--- config.mk ---
export PLATFORM = asap7
export DESIGN_NAME = ab_debounce
export DESIGN_NICKNAME = d
export VERILOG_FILES = /design/src/rtl/ab_debounce.sv
export SDC_FILE = /design/constraint.sdc
export NUM_CORES = 1
export LEC_CHECK = 0
export BUFFER_PORTS_ARGS = -buffer_cell BUFx2_ASAP7_75t_R
export CAP_MARGIN = 20
export CORE_ASPECT_RATIO = 0.5
export CORE_MARGIN = 1.2
export CORE_UTILIZATION = 45
export CORNER = BC
export DETAILED_ROUTE_END_ITERATION = 10
export HOLD_SLACK_MARGIN = 10.0
export PLACE_DENSITY = 0.72
export SYNTH_ARGS = -nofsm -noshare
export SYNTH_HDL_FRONTEND = slang
export SYNTH_SLANG_ARGS = --single-unit
--- constraint.sdc ---
# times in ps, capacitances in fF
create_clock -name clk -period 260 [get_ports clk]
set_clock_uncertainty 10 [all_clocks]
set_input_delay 52 -clock clk [delete_from_list [all_inputs] [get_ports clk]]
set_output_delay 52 -clock clk [all_outputs]
set_load 5 [all_outputs]
--- src/rtl/ab_debounce.sv ---
// Two-channel switch debouncer: per channel a 2-flop synchronizer, a stability-counter FSM and a rise pulse.
// Define AB_DEBOUNCE_BYPASS_EN to drop the counters so each level follows its synchronizer directly.

module ab_debounce_ch #(
  parameter int CNT_W      = 16,
  parameter int STABLE_CNT = 50000
) (
  input  logic clk,
  input  logic rst,
  input  logic sw,
  output logic level,
  output logic rise
);

  logic s1;
  logic s2;

  // Only s2 is allowed to reach any logic below; s1 may be metastable.
  always_ff @(posedge clk or posedge rst) begin
    if (rst) begin
      s1 <= 1'b0;
      s2 <= 1'b0;
    end else begin
      s1 <= sw;
      s2 <= s1;
    end
  end

`ifdef AB_DEBOUNCE_BYPASS_EN

  always_ff @(posedge clk or posedge rst) begin
    if (rst) begin
      level <= 1'b0;
      rise  <= 1'b0;
    end else begin
      level <= s2;
      rise  <= s2 & ~level;
    end
  end

`else

  typedef enum logic {
    ST_STABLE   = 1'b0,
    ST_COUNTING = 1'b1
  } state_t;

  localparam logic [CNT_W-1:0] CNT_LAST = CNT_W'(STABLE_CNT - 1);
  localparam logic [CNT_W-1:0] CNT_ONE  = CNT_W'(1);

  state_t           state;
  state_t           state_next;
  logic [CNT_W-1:0] cnt;
  logic [CNT_W-1:0] cnt_next;
  logic             level_next;
  logic             rise_next;
  logic             differ;
  logic             cnt_done;

  assign differ   = (s2 != level);
  assign cnt_done = (cnt == CNT_LAST);

  always_ff @(posedge clk or posedge rst) begin
    if (rst) begin
      state <= ST_STABLE;
      cnt   <= '0;
      level <= 1'b0;
      rise  <= 1'b0;
    end else begin
      state <= state_next;
      cnt   <= cnt_next;
      level <= level_next;
      rise  <= rise_next;
    end
  end

  always_comb begin
    state_next = state;
    case (state)
      ST_STABLE: begin
        if (differ) state_next = ST_COUNTING;
      end
      ST_COUNTING: begin
        if (!differ || cnt_done) state_next = ST_STABLE;
      end
      default: state_next = ST_STABLE;
    endcase
  end

  // A glitch back to the current level abandons the count without touching the output.
  always_comb begin
    cnt_next   = '0;
    level_next = level;
    rise_next  = 1'b0;
    case (state)
      ST_STABLE: begin
        if (differ) cnt_next = CNT_ONE;
      end
      ST_COUNTING: begin
        if (!differ) begin
          cnt_next = '0;
        end else if (cnt_done) begin
          level_next = s2;
          rise_next  = s2;
        end else begin
          cnt_next = cnt + CNT_ONE;
        end
      end
      default: cnt_next = '0;
    endcase
  end

`endif

endmodule

module ab_debounce #(
  parameter int CNT_W      = 16,
  parameter int STABLE_CNT = 50000
) (
  input  logic clk,
  input  logic rst,
  input  logic sw_a,
  input  logic sw_b,
  output logic a,
  output logic b,
  output logic a_rise,
  output logic b_rise
);

  ab_debounce_ch #(.CNT_W(CNT_W), .STABLE_CNT(STABLE_CNT)) u_ch_a (
    .clk   (clk),
    .rst   (rst),
    .sw    (sw_a),
    .level (a),
    .rise  (a_rise)
  );

  ab_debounce_ch #(.CNT_W(CNT_W), .STABLE_CNT(STABLE_CNT)) u_ch_b (
    .clk   (clk),
    .rst   (rst),
    .sw    (sw_b),
    .level (b),
    .rise  (b_rise)
  );

endmodule

==> results of run 1 <==
[cells by family (layout without fill, tap and decap cells)]
| group | count (synthesis) | in the layout | synth area share, % |
|---|---|---|---|
| and+or+nand+nor | 88 | 88 | 28.1 |
| other | 1 | 42 | 0.149 |
| AOI/OAI and AO/OA | 24 | 24 | 9.30 |
| xor gates and xnor gates | 8 | 8 | 4.38 |
| buffers and inverters | 21 | 40 | 3.78 |
| DFF | 42 | 42 | 54.3 |
[flip-flops by register name, indices dropped and copies added, names as in the netlist]
signal,flops
u_ch_a.s1,1
u_ch_b.s2,1
u_ch_a.s2,1
u_ch_a.cnt,16
u_ch_b.s1,1
u_ch_b.rise,1
u_ch_b.level,1
u_ch_a.state,1
u_ch_b.cnt,16
u_ch_b.state,1
u_ch_a.rise,1
u_ch_a.level,1
[cell usage after synthesis]
| library cell | number | area share (%) |
|---|---|---|
| DFFASRHQNx1 | 42 | 54 |
| AND3x1 | 22 | 6.6 |
| INVx1 | 17 | 2.5 |
| OR3x1 | 17 | 5.1 |
| NAND2x1 | 15 | 4.5 |
| OAI21x1 | 12 | 4.8 |
| OR4x1 | 10 | 3.5 |
| AND2x2 | 8 | 2.4 |
| OA211x2 | 8 | 3.2 |
| OR2x2 | 6 | 1.8 |
| XOR2x2 | 6 | 3.3 |
| OR5x1 | 5 | 2.0 |
| BUFx2 | 3 | 0.75 |
| NOR3x1 | 3 | 1.6 |
| OA21x2 | 3 | 1.0 |
| XNOR2x2 | 2 | 1.1 |
| AO21x1 | 1 | 0.30 |
| BUFx6f | 1 | 0.50 |
| NOR2x1 | 1 | 0.30 |
| OR4x2 | 1 | 0.40 |
| TIEHIx1 | 1 | 0.15 |
[path summary, 6_finish.rpt]
check / from / endpoint / slack (ps) / cells past startpoint
max: u_ch_a.cnt[1]$_DFF_PP0_ / u_ch_a.cnt[12]$_DFF_PP0_ / 33 / 4
max in group asynchronous: rst / u_ch_b.cnt[14]$_DFF_PP0_ / 192 / 3
min in group asynchronous: rst / u_ch_a.s2$_DFF_PP0_ / 28 / 3
min: u_ch_a.s1$_DFF_PP0_ / u_ch_a.s2$_DFF_PP0_ / 19 / 1
max reg2reg: u_ch_a.cnt[1]$_DFF_PP0_ / u_ch_a.cnt[12]$_DFF_PP0_ / 33 / 4
min reg2reg: u_ch_a.s1$_DFF_PP0_ / u_ch_a.s2$_DFF_PP0_ / 19 / 1
[timing repair]
action / in CTS / in global routing
hold endpoints to repair: 2 / 0
hold buffers: 4 / 0
gates resized for setup: 0 / 0
[metrics by stage]
| stage | cell area [µm²] | hold WS [ps] | cells | util (%) | worst slack, ps |
|---|---|---|---|---|---|
| 4_1_cts | 34.1 | 19.7 | 284 | 55.7 | 36.4 |
| 6_report | 34.1 | 19.3 | 284 | 55.7 | 33.0 |
| 3_5_place_dp | 32.8 | 21.1 | 272 | 53.5 | 37.5 |
| 2_1_floorplan | 31.1 | 20.8 | 225 | - | 43.8 |
| 5_1_grt | 34.1 | 19.6 | 284 | 55.7 | 31.9 |
| 3_3_place_gp | 32.8 | 21.0 | 272 | 53.5 | 40.9 |
[routing by layer]
layer	wire, µm	vias up	global-route usage (%)
M3	216	56	9.61
M1	-	716	-
M6	0	0	0
M7	0	-	0
M5	13	0	1.58
M4	20	12	1.54
M2	178	1077	11.4
[layout make-up]
cell class / instances / area [µm²] / share of cell area [%]
Tap cell: 40 / 1.17 / 3.42
Tie cell: 42 / 1.84 / 5.38
Sequential cell: 42 / 15.9 / 46.7
Multi-Input combinational cell: 120 / 12.2 / 35.9
Clock inverter: 1 / 0.0729 / 0.214
Clock buffer: 7 / 0.977 / 2.86
Timing Repair Buffer: 15 / 1.15 / 3.38
Inverter: 17 / 0.744 / 2.18
[worst max-delay path, cell delays in order, from the launching register on]
cell	delay (ps)
DFFASRHQNx1	55
OR4x2	37
OR5x1	43
OA211x2	40
OA211x2	37
[report_power, final]
part           total [mW]  switching [mW]  internal (mW)  leakage, nW
combinational      0.0252          0.0166        0.00859         9.27
clock               0.181          0.0812         0.0999        0.886
sequential          0.150         0.00369          0.146         4.33
total               0.356           0.101          0.254         14.5
==> flow_summary_export.csv, run 1 <==
group,metric,value,unit
grt,grt_usage,4.91,%
power_and_ir_drop,power_leakage,14.5,nW
final_layout,drive_above_1_share,23.4,%
sta,rsz0062_at_grt,"no",
drt,drt-initial-drc-count,34,
logic_synthesis,synth_area,29.3,µm²
logic_synthesis,syn-instance-count,184,
sta,setup_violations,0,
final_layout,nets,247,
final_layout,fillers,308,
job,cap_violations,0,
sta,min_period,227,ps
clock_tree,cts-root-buf,"BUFx4",
place,finalWeightedCongestion,0.496,
drt,vias_per_cell,6.55,
grt,grt_pass1_vias,1723,
floorplanning,die_area,112,µm²
grt,grt_overflow,0,
clock_tree,cts_tree,"built",
critical_path,path_class,"reg -> reg",
clock_tree,htree_levels,2,
drt,wl_per_cell,1.51,µm
hold_path,hold_path.class,"reg -> reg",
floorplanning,start_util,47.9,%
critical_path,setup.worst_path.end_class,"flop",
logic_synthesis,syn_area_per_cell,0.159,µm²
sta,hold_viol,0,
drt,drtAntennaViolNets,0,
sta,tightest_slew,92.0,ps
place,hpwl,304,µm
grt,grt_max_degree,43,
power_and_ir_drop,power,0.356,mW
sta,fin_crit_sh,87.3,%
drt,routed_wl,428,µm
clock_tree,cts.sinks,42,
logic_synthesis,synth_cell_types,21,
floorplanning,ios,8,
logic_synthesis,synth-seq-cells,42,
floorplanning,fp-row-count,20,
floorplanning,die_height,8.11,µm
logic_synthesis,yosysWarnings,1,
drt,vias,1861,
clock_tree,clock_latency,42,ps
status,status,"completed",
final_layout,final_cell_mix,"DFFASRHQNx1 (42), TIEHIx1 (42), AND3x1 (22), INVx1 (17), OR3x1 (17)",
clock_tree,cts_setup_buffers,0,
floorplanning,die_w,13.8,µm
power_and_ir_drop,vdd_drop_max,3.12,mV
place,port_buffers,7,
sta,tns,0,ps
grt,grt_pass1_wl,742,µm
floorplanning,coreArea,61.2,µm²
critical_path,arrival,257,ps
sta,relSlewSlack,71.3,%
sta,timing.final.max_slew_violations,0,
drt,drtPass1Iterations,2,
critical_path,start_kind,"flop",
critical_path,cp_max_fo,14,
clock_tree,numCtsBuffers,5,
sta,clock.fmax,4410,MHz
final_layout,n_antenna_cell,0,
critical_path,cp_data_required_time,290,ps
drt,drc_errors,0,
power_and_ir_drop,p_per_area,10400,nW/µm²
logic_synthesis,seq_area_frac_synth,54.3,%
final_layout,syn_to_final_growth,16.4,%
clock_tree,path_clk_slew,19,ps
clock_tree,cts_buffer_depth,2,
Power figures use the tool's default switching activity.
==> run 2, diff against run 1 <==
--- a/config.mk
+++ b/config.mk
@@ -9,11 +9,11 @@
 export CAP_MARGIN = 20
 export CORE_ASPECT_RATIO = 0.5
 export CORE_MARGIN = 1.2
-export CORE_UTILIZATION = 45
+export CORE_UTILIZATION = 55
 export CORNER = BC
 export DETAILED_ROUTE_END_ITERATION = 10
 export HOLD_SLACK_MARGIN = 10.0
-export PLACE_DENSITY = 0.72
+export PLACE_DENSITY = 0.83
 export SYNTH_ARGS = -nofsm -noshare
 export SYNTH_HDL_FRONTEND = slang
 export SYNTH_SLANG_ARGS = --single-unit
==> run 2 against run 1 <==
Sequential power hardly changed. Highest routed layer unchanged. Sequential share of layout area rose by 0.44 points. Worst setup slack improved by 1.4 ps. Via count up 1.7%. Register-to-register slack hardly changed. Final cell count shrank 1.4%. Flip-flop and latch count unchanged.
==> flow_summary_export.csv, run 2 (synthesis results as in run 1) <==
group,metric,value,unit
status,status,"completed",
sta,setup_violations,0,
floorplanning,ios,8,
drt,drt-initial-drc-count,48,
clock_tree,path_clk_slew,32,ps
final_layout,largestRegisters,"u_ch_a.cnt: 16 flops, u_ch_b.cnt: 16 flops",
grt,grt_pass1_vias,1783,
critical_path,cp_max_fo,14,
sta,timing.final.max_slew_violations,0,
clock_tree,numCtsBuffers,5,
critical_path,path_class,"reg -> reg",
final_layout,drive_above_1_share,23.4,%
floorplanning,die_w,12.7,µm
drt,routed_wl,437,µm
final_layout,multi_input_area,12.2,µm²
critical_path,crit_top_cell,"OA211x2",
drt,wl_per_cell,1.56,µm
place,port_buffers,7,
drt,m4_length,27,µm
sta,hold_viol,0,
drt,drtPass1Iterations,3,
grt,grt_overflow,0,
hold_path,hold_path.class,"reg -> reg",
place,finalWeightedCongestion,0.516,
drt,drc_errors,0,
grt,grt_max_degree,26,
critical_path,arrival,257,ps
final_layout,final_cell_mix,"DFFASRHQNx1 (42), TIEHIx1 (42), AND3x1 (22), INVx1 (17), OR3x1 (17)",
drt,vias_per_cell,6.76,
critical_path,slowest_delay,58,ps
grt,grt_pass1_wl,774,µm
critical_path,cpLargestDelayFamily,"simple AND/OR/NAND/NOR gates",
sta,min_period,226,ps
floorplanning,die_height,7.56,µm
critical_path,start_kind,"flop",
grt,grt_usage,6.05,%
floorplanning,start_util,58.8,%
final_layout,fillers,254,
critical_path,path_buf_inv,0,
critical_path,setup.worst_path.end_class,"flop",
clock_tree,cts_setup_buffers,0,
sta,rsz0062_at_grt,"no",
power_and_ir_drop,power_leakage,14.3,nW
final_layout,syn_to_final_growth,15.3,%
clock_tree,cts_buffer_depth,2,
critical_path,path_cells,"OR4x2 -> OR5x1 -> OA211x2 -> OA211x2",
clock_tree,clock_latency,42,ps
place,hpwl,314,µm
critical_path,cp_slowest_cell,"DFFASRHQNx1",
clock_tree,cts_tree,"built",
critical_path,cp_data_required_time,291,ps
drt,vias,1893,
drt,drtAntennaViolNets,0,
sta,fin_crit_sh,86.7,%
clock_tree,cts.sinks,42,
floorplanning,die_area,96.2,µm²
sta,tns,0,ps
final_layout,final_core_util,67.8,%
critical_path,r2r_slack,34,ps
sta,tightest_slew,113,ps
floorplanning,coreArea,49.9,µm²
job,cap_violations,0,
final_layout,nets,247,
final_layout,seq_area,15.9,µm²
sta,relSlewSlack,64.6,%
drt,wirelength_m2,160,µm
final_layout,n_antenna_cell,0,
clock_tree,htree_levels,2,
drt,m3_length,233,µm
power_and_ir_drop,p_per_area,9480,nW/µm²
floorplanning,fp-row-count,18,
clock_tree,cts-root-buf,"BUFx2",
power_and_ir_drop,vdd_drop_max,2.94,mV
power_and_ir_drop,power,0.321,mW
sta,clock.fmax,4430,MHz
## run 2: path summary, 6_finish.rpt
check / from / end / cells after the start
worst max-delay path: u_ch_a.cnt[1]$_DFF_PP0_ / u_ch_a.cnt[12]$_DFF_PP0_ / 4
worst min-delay path: u_ch_a.s1$_DFF_PP0_ / u_ch_a.s2$_DFF_PP0_ / 1
worst max register to register: u_ch_a.cnt[1]$_DFF_PP0_ / u_ch_a.cnt[12]$_DFF_PP0_ / 4
worst min register to register: u_ch_a.s1$_DFF_PP0_ / u_ch_a.s2$_DFF_PP0_ / 1
max in group asynchronous: rst / u_ch_b.cnt[9]$_DFF_PP0_ / 3
min in group asynchronous: rst / u_ch_b.cnt[1]$_DFF_PP0_ / 2
## run 2: power by group
group / total [mW] / leakage [nW] / switching, mW / internal [mW]
registers: 0.149 / 4.33 / 0.00376 / 0.146
clock network: 0.145 / 0.593 / 0.0870 / 0.0584
logic: 0.0258 / 9.34 / 0.0168 / 0.00896
## run 2: routing by layer
layer	vias up	global-route usage [%]	share of wire, %
M1	716	-	-
M2	1075	12.6	37
M3	88	12.7	53
M4	14	1.79	6.2
M5	0	2.48	3.7
M6	0	0	0
M7	-	0	0
## run 2: final cells by class
type,instances,area share [%]
Multi-Input combinational cell,120,36.2
Tie cell,42,5.44
Sequential cell,42,47.1
Inverter,17,2.20
Timing Repair Buffer,15,3.58
Clock buffer,6,1.77
Tap cell,36,3.11
Clock inverter,2,0.561
## run 2: repair_timing
item / 4_1_cts / 5_1_grt
setup endpoints to repair: 0 / 0
hold buffers: 4 / 0
hold endpoints to repair: 2 / 0
resized for setup: 0 / 0
## run 2: worst register-to-register path: stages, from the launching register on
cell and delay, ps:
DFFASRHQNx1 58, OR4x2 37, OR5x1 43, OA211x2 41
OA211x2 37
## run 2: per-stage QoR
stage                     setup WS, ps  hold slack, ps  std cells  cell area, µm²
after global routing              31.1            18.7        280            33.8
after floorplan                   43.8            20.8        225            31.1
final                             34.5            19.3        280            33.8
after global placement            41.4            21.1        268            32.7
after detailed placement          37.8            21.6        268            32.7
after CTS                         36.4            19.8        280            33.8
==> run 3, diff against run 2 <==
--- a/config.mk
+++ b/config.mk
@@ -11,6 +11,7 @@
 export CORE_MARGIN = 1.2
 export CORE_UTILIZATION = 55
 export CORNER = BC
+export CTS_BUF_LIST = BUFx16f_ASAP7_75t_R
 export DETAILED_ROUTE_END_ITERATION = 10
 export HOLD_SLACK_MARGIN = 10.0
 export PLACE_DENSITY = 0.83
==> run 3 against run 2 <==
Maximum frequency is 0.54% higher. Critical endpoint unchanged. Count of clock-buffer cells in the layout shrank 1. Worst setup slack gained 1.2 ps. Sequential share of layout area fell by 1.2 points. Clock power rose by 98%. Global-route usage hardly changed. First-iteration DRC count is 42% higher. Total power grew 45%. Final cell count shrank 0.71%. Combinational power shrank 2%. Register-to-register slack about the same.
==> flow_summary_export.csv, run 3 (synthesis results as in run 1) <==
group,metric,value,unit
power_and_ir_drop,p_per_area,13400,nW/µm²
floorplanning,start_util,58.8,%
grt,grt_pass1_wl,782,µm
sta,tightest_slew,113,ps
clock_tree,cts_setup_buffers,0,
final_layout,final_area,34.7,µm²
power_and_ir_drop,power,0.464,mW
hold_path,hold_path.class,"reg -> reg",
clock_tree,cts_resized,0,
final_layout,drive_above_1_share,22.7,%
drt,vias,1852,
power_and_ir_drop,vdd_drop_max,7.30,mV
final_layout,final_cell_mix,"DFFASRHQNx1 (42), TIEHIx1 (42), AND3x1 (22), INVx1 (17), OR3x1 (17)",
grt,grt_pass1_vias,1795,
drt,drtAntennaViolNets,0,
sta,min_period,224,ps
sta,hold_viol,0,
drt,vias_per_cell,6.66,
drt,drt-initial-drc-count,68,
hold_path,worst_hold_path.endpoint,"u_ch_a.s2$_DFF_PP0_",
final_layout,largestRegisters,"u_ch_a.cnt: 16 flops, u_ch_b.cnt: 16 flops",
final_layout,instances_no_fill,278,
drt,wl_per_cell,1.58,µm
power_and_ir_drop,clockPowerShare,61.9,%
sta,clock.fmax,4460,MHz
status,status,"completed",
clock_tree,cts_buffer_depth,2,
power_and_ir_drop,swShare,27.1,%
clock_tree,htree_levels,2,
critical_path,path_class,"reg -> reg",
grt,grt_overflow,0,
clock_tree,hold_buffers,2,
grt,grt_max_degree,26,
final_layout,fillers,237,
final_layout,nets,245,
power_and_ir_drop,power_leakage,15.4,nW
power_and_ir_drop,p_comb_share,5.4,%
sta,fin_crit_sh,86.3,%
sta,timing.final.max_slew_violations,0,
clock_tree,cts.sinks,42,
sta,setup_violations,0,
place,placed_area,32.7,µm²
hold_path,holdPathStages,1,
critical_path,critPathLaunch,"u_ch_a.cnt[1]$_DFF_PP0_",
drt,routed_wl,438,µm
power_and_ir_drop,seq_power_share,32.7,%
critical_path,arrival,241,ps
clock_tree,numCtsBuffers,5,
final_layout,final_core_util,69.6,%
clock_tree,clock_latency,32,ps
critical_path,setup.worst_path.end_class,"flop",
power_and_ir_drop,power_switching,0.126,mW
place,finalWeightedCongestion,0.516,
floorplanning,die_height,7.56,µm
sta,relSlewSlack,64.6,%
clock_tree,path_clk_slew,9,ps
drt,drtPass1Iterations,3,
place,hpwl,314,µm
floorplanning,fp-row-count,18,
final_layout,syn_to_final_growth,18.4,%
drt,m4_length,31,µm
drt,m3_length,236,µm
drt,drc_errors,0,
critical_path,ff2ff_path_depth,4,
grt,grt_usage,6.06,%
place,port_buffers,7,
floorplanning,ios,8,
floorplanning,coreArea,49.9,µm²
critical_path,start_kind,"flop",
clock_tree,cts_tree,"built",
critical_path,r2r_end,"u_ch_a.cnt[12]$_DFF_PP0_",
place,placed_cells,268,
critical_path,cp_max_fo,14,
hold_path,min_from,"u_ch_a.s1$_DFF_PP0_",
critical_path,r2r_start,"u_ch_a.cnt[1]$_DFF_PP0_",
job,cap_violations,0,
sta,rsz0062_at_grt,"no",
critical_path,r2r_slack,36,ps
power_and_ir_drop,intPower,0.338,mW
clock_tree,cts-root-buf,"BUFx16f",
drt,wirelength_m2,157,µm
critical_path,cp_data_required_time,277,ps
sta,tns,0,ps
floorplanning,die_area,96.2,µm²
final_layout,n_antenna_cell,0,
floorplanning,die_w,12.7,µm
run 3: cell types whose count changed in the layout (fill, tap and decap cells not counted):
cell | previous run | this run
BUFx16f | 0 | 5
BUFx12 | 1 | 0
INVx2 | 0 | 1
BUFx2 | 16 | 9
run 3: area by class of cell:
cell class	count	area, µm²	area share [%]
sequential	42	15.9	45.9
tie	42	1.84	5.29
multi-input combinational	120	12.2	35.3
timing repair buffer	13	1.06	3.07
inverter	17	0.744	2.14
clock buffer	5	1.60	4.62
tap	36	1.05	3.02
clock inverter	3	0.248	0.714
run 3: power by group through the flow:
stage | Combinational, mW | Sequential [mW] | Clock (mW)
after CTS | 0.0249 | 0.152 | 0.288
final | 0.0252 | 0.151 | 0.287
after global routing | 0.0270 | 0.152 | 0.296
after floorplan | 0.0205 | 0.154 | 0
after global placement | 0.0238 | 0.154 | 0
after detailed placement | 0.0242 | 0.154 | 0
run 3: how the worst max path moves through the flow:
stage,slack [ps],to,cells past startpoint
after floorplan,44,u_ch_a.cnt[11]$_DFF_PP0_,5
after global placement,41,u_ch_a.cnt[12]$_DFF_PP0_,4
after detailed placement,38,u_ch_a.cnt[12]$_DFF_PP0_,4
after CTS,37,u_ch_a.cnt[12]$_DFF_PP0_,4
after global routing,32,u_ch_a.cnt[12]$_DFF_PP0_,4
final,36,u_ch_a.cnt[12]$_DFF_PP0_,4
run 3: per-layer routing:
layer / part of all wire, % / global-route usage [%]
M3: 54 / 13.0
M4: 7.1 / 1.79
M7: 0 / 0
M5: 3.0 / 2.09
M6: 0 / 0
M2: 36 / 12.7
run 3: worst max-delay path, cell delays in order (launching register included):
cell	delay (ps)
DFFASRHQNx1	53
OR4x2	37
OR5x1	43
OA211x2	40
OA211x2	37
run 3: per-stage QoR:
stage	setup WS, ps	hold WS (ps)
floorplan	43.8	20.8
global placement	41.4	21.1
detailed placement	37.8	21.6
CTS	37.3	20.6
global route	31.9	20.9
finish	35.7	20.5
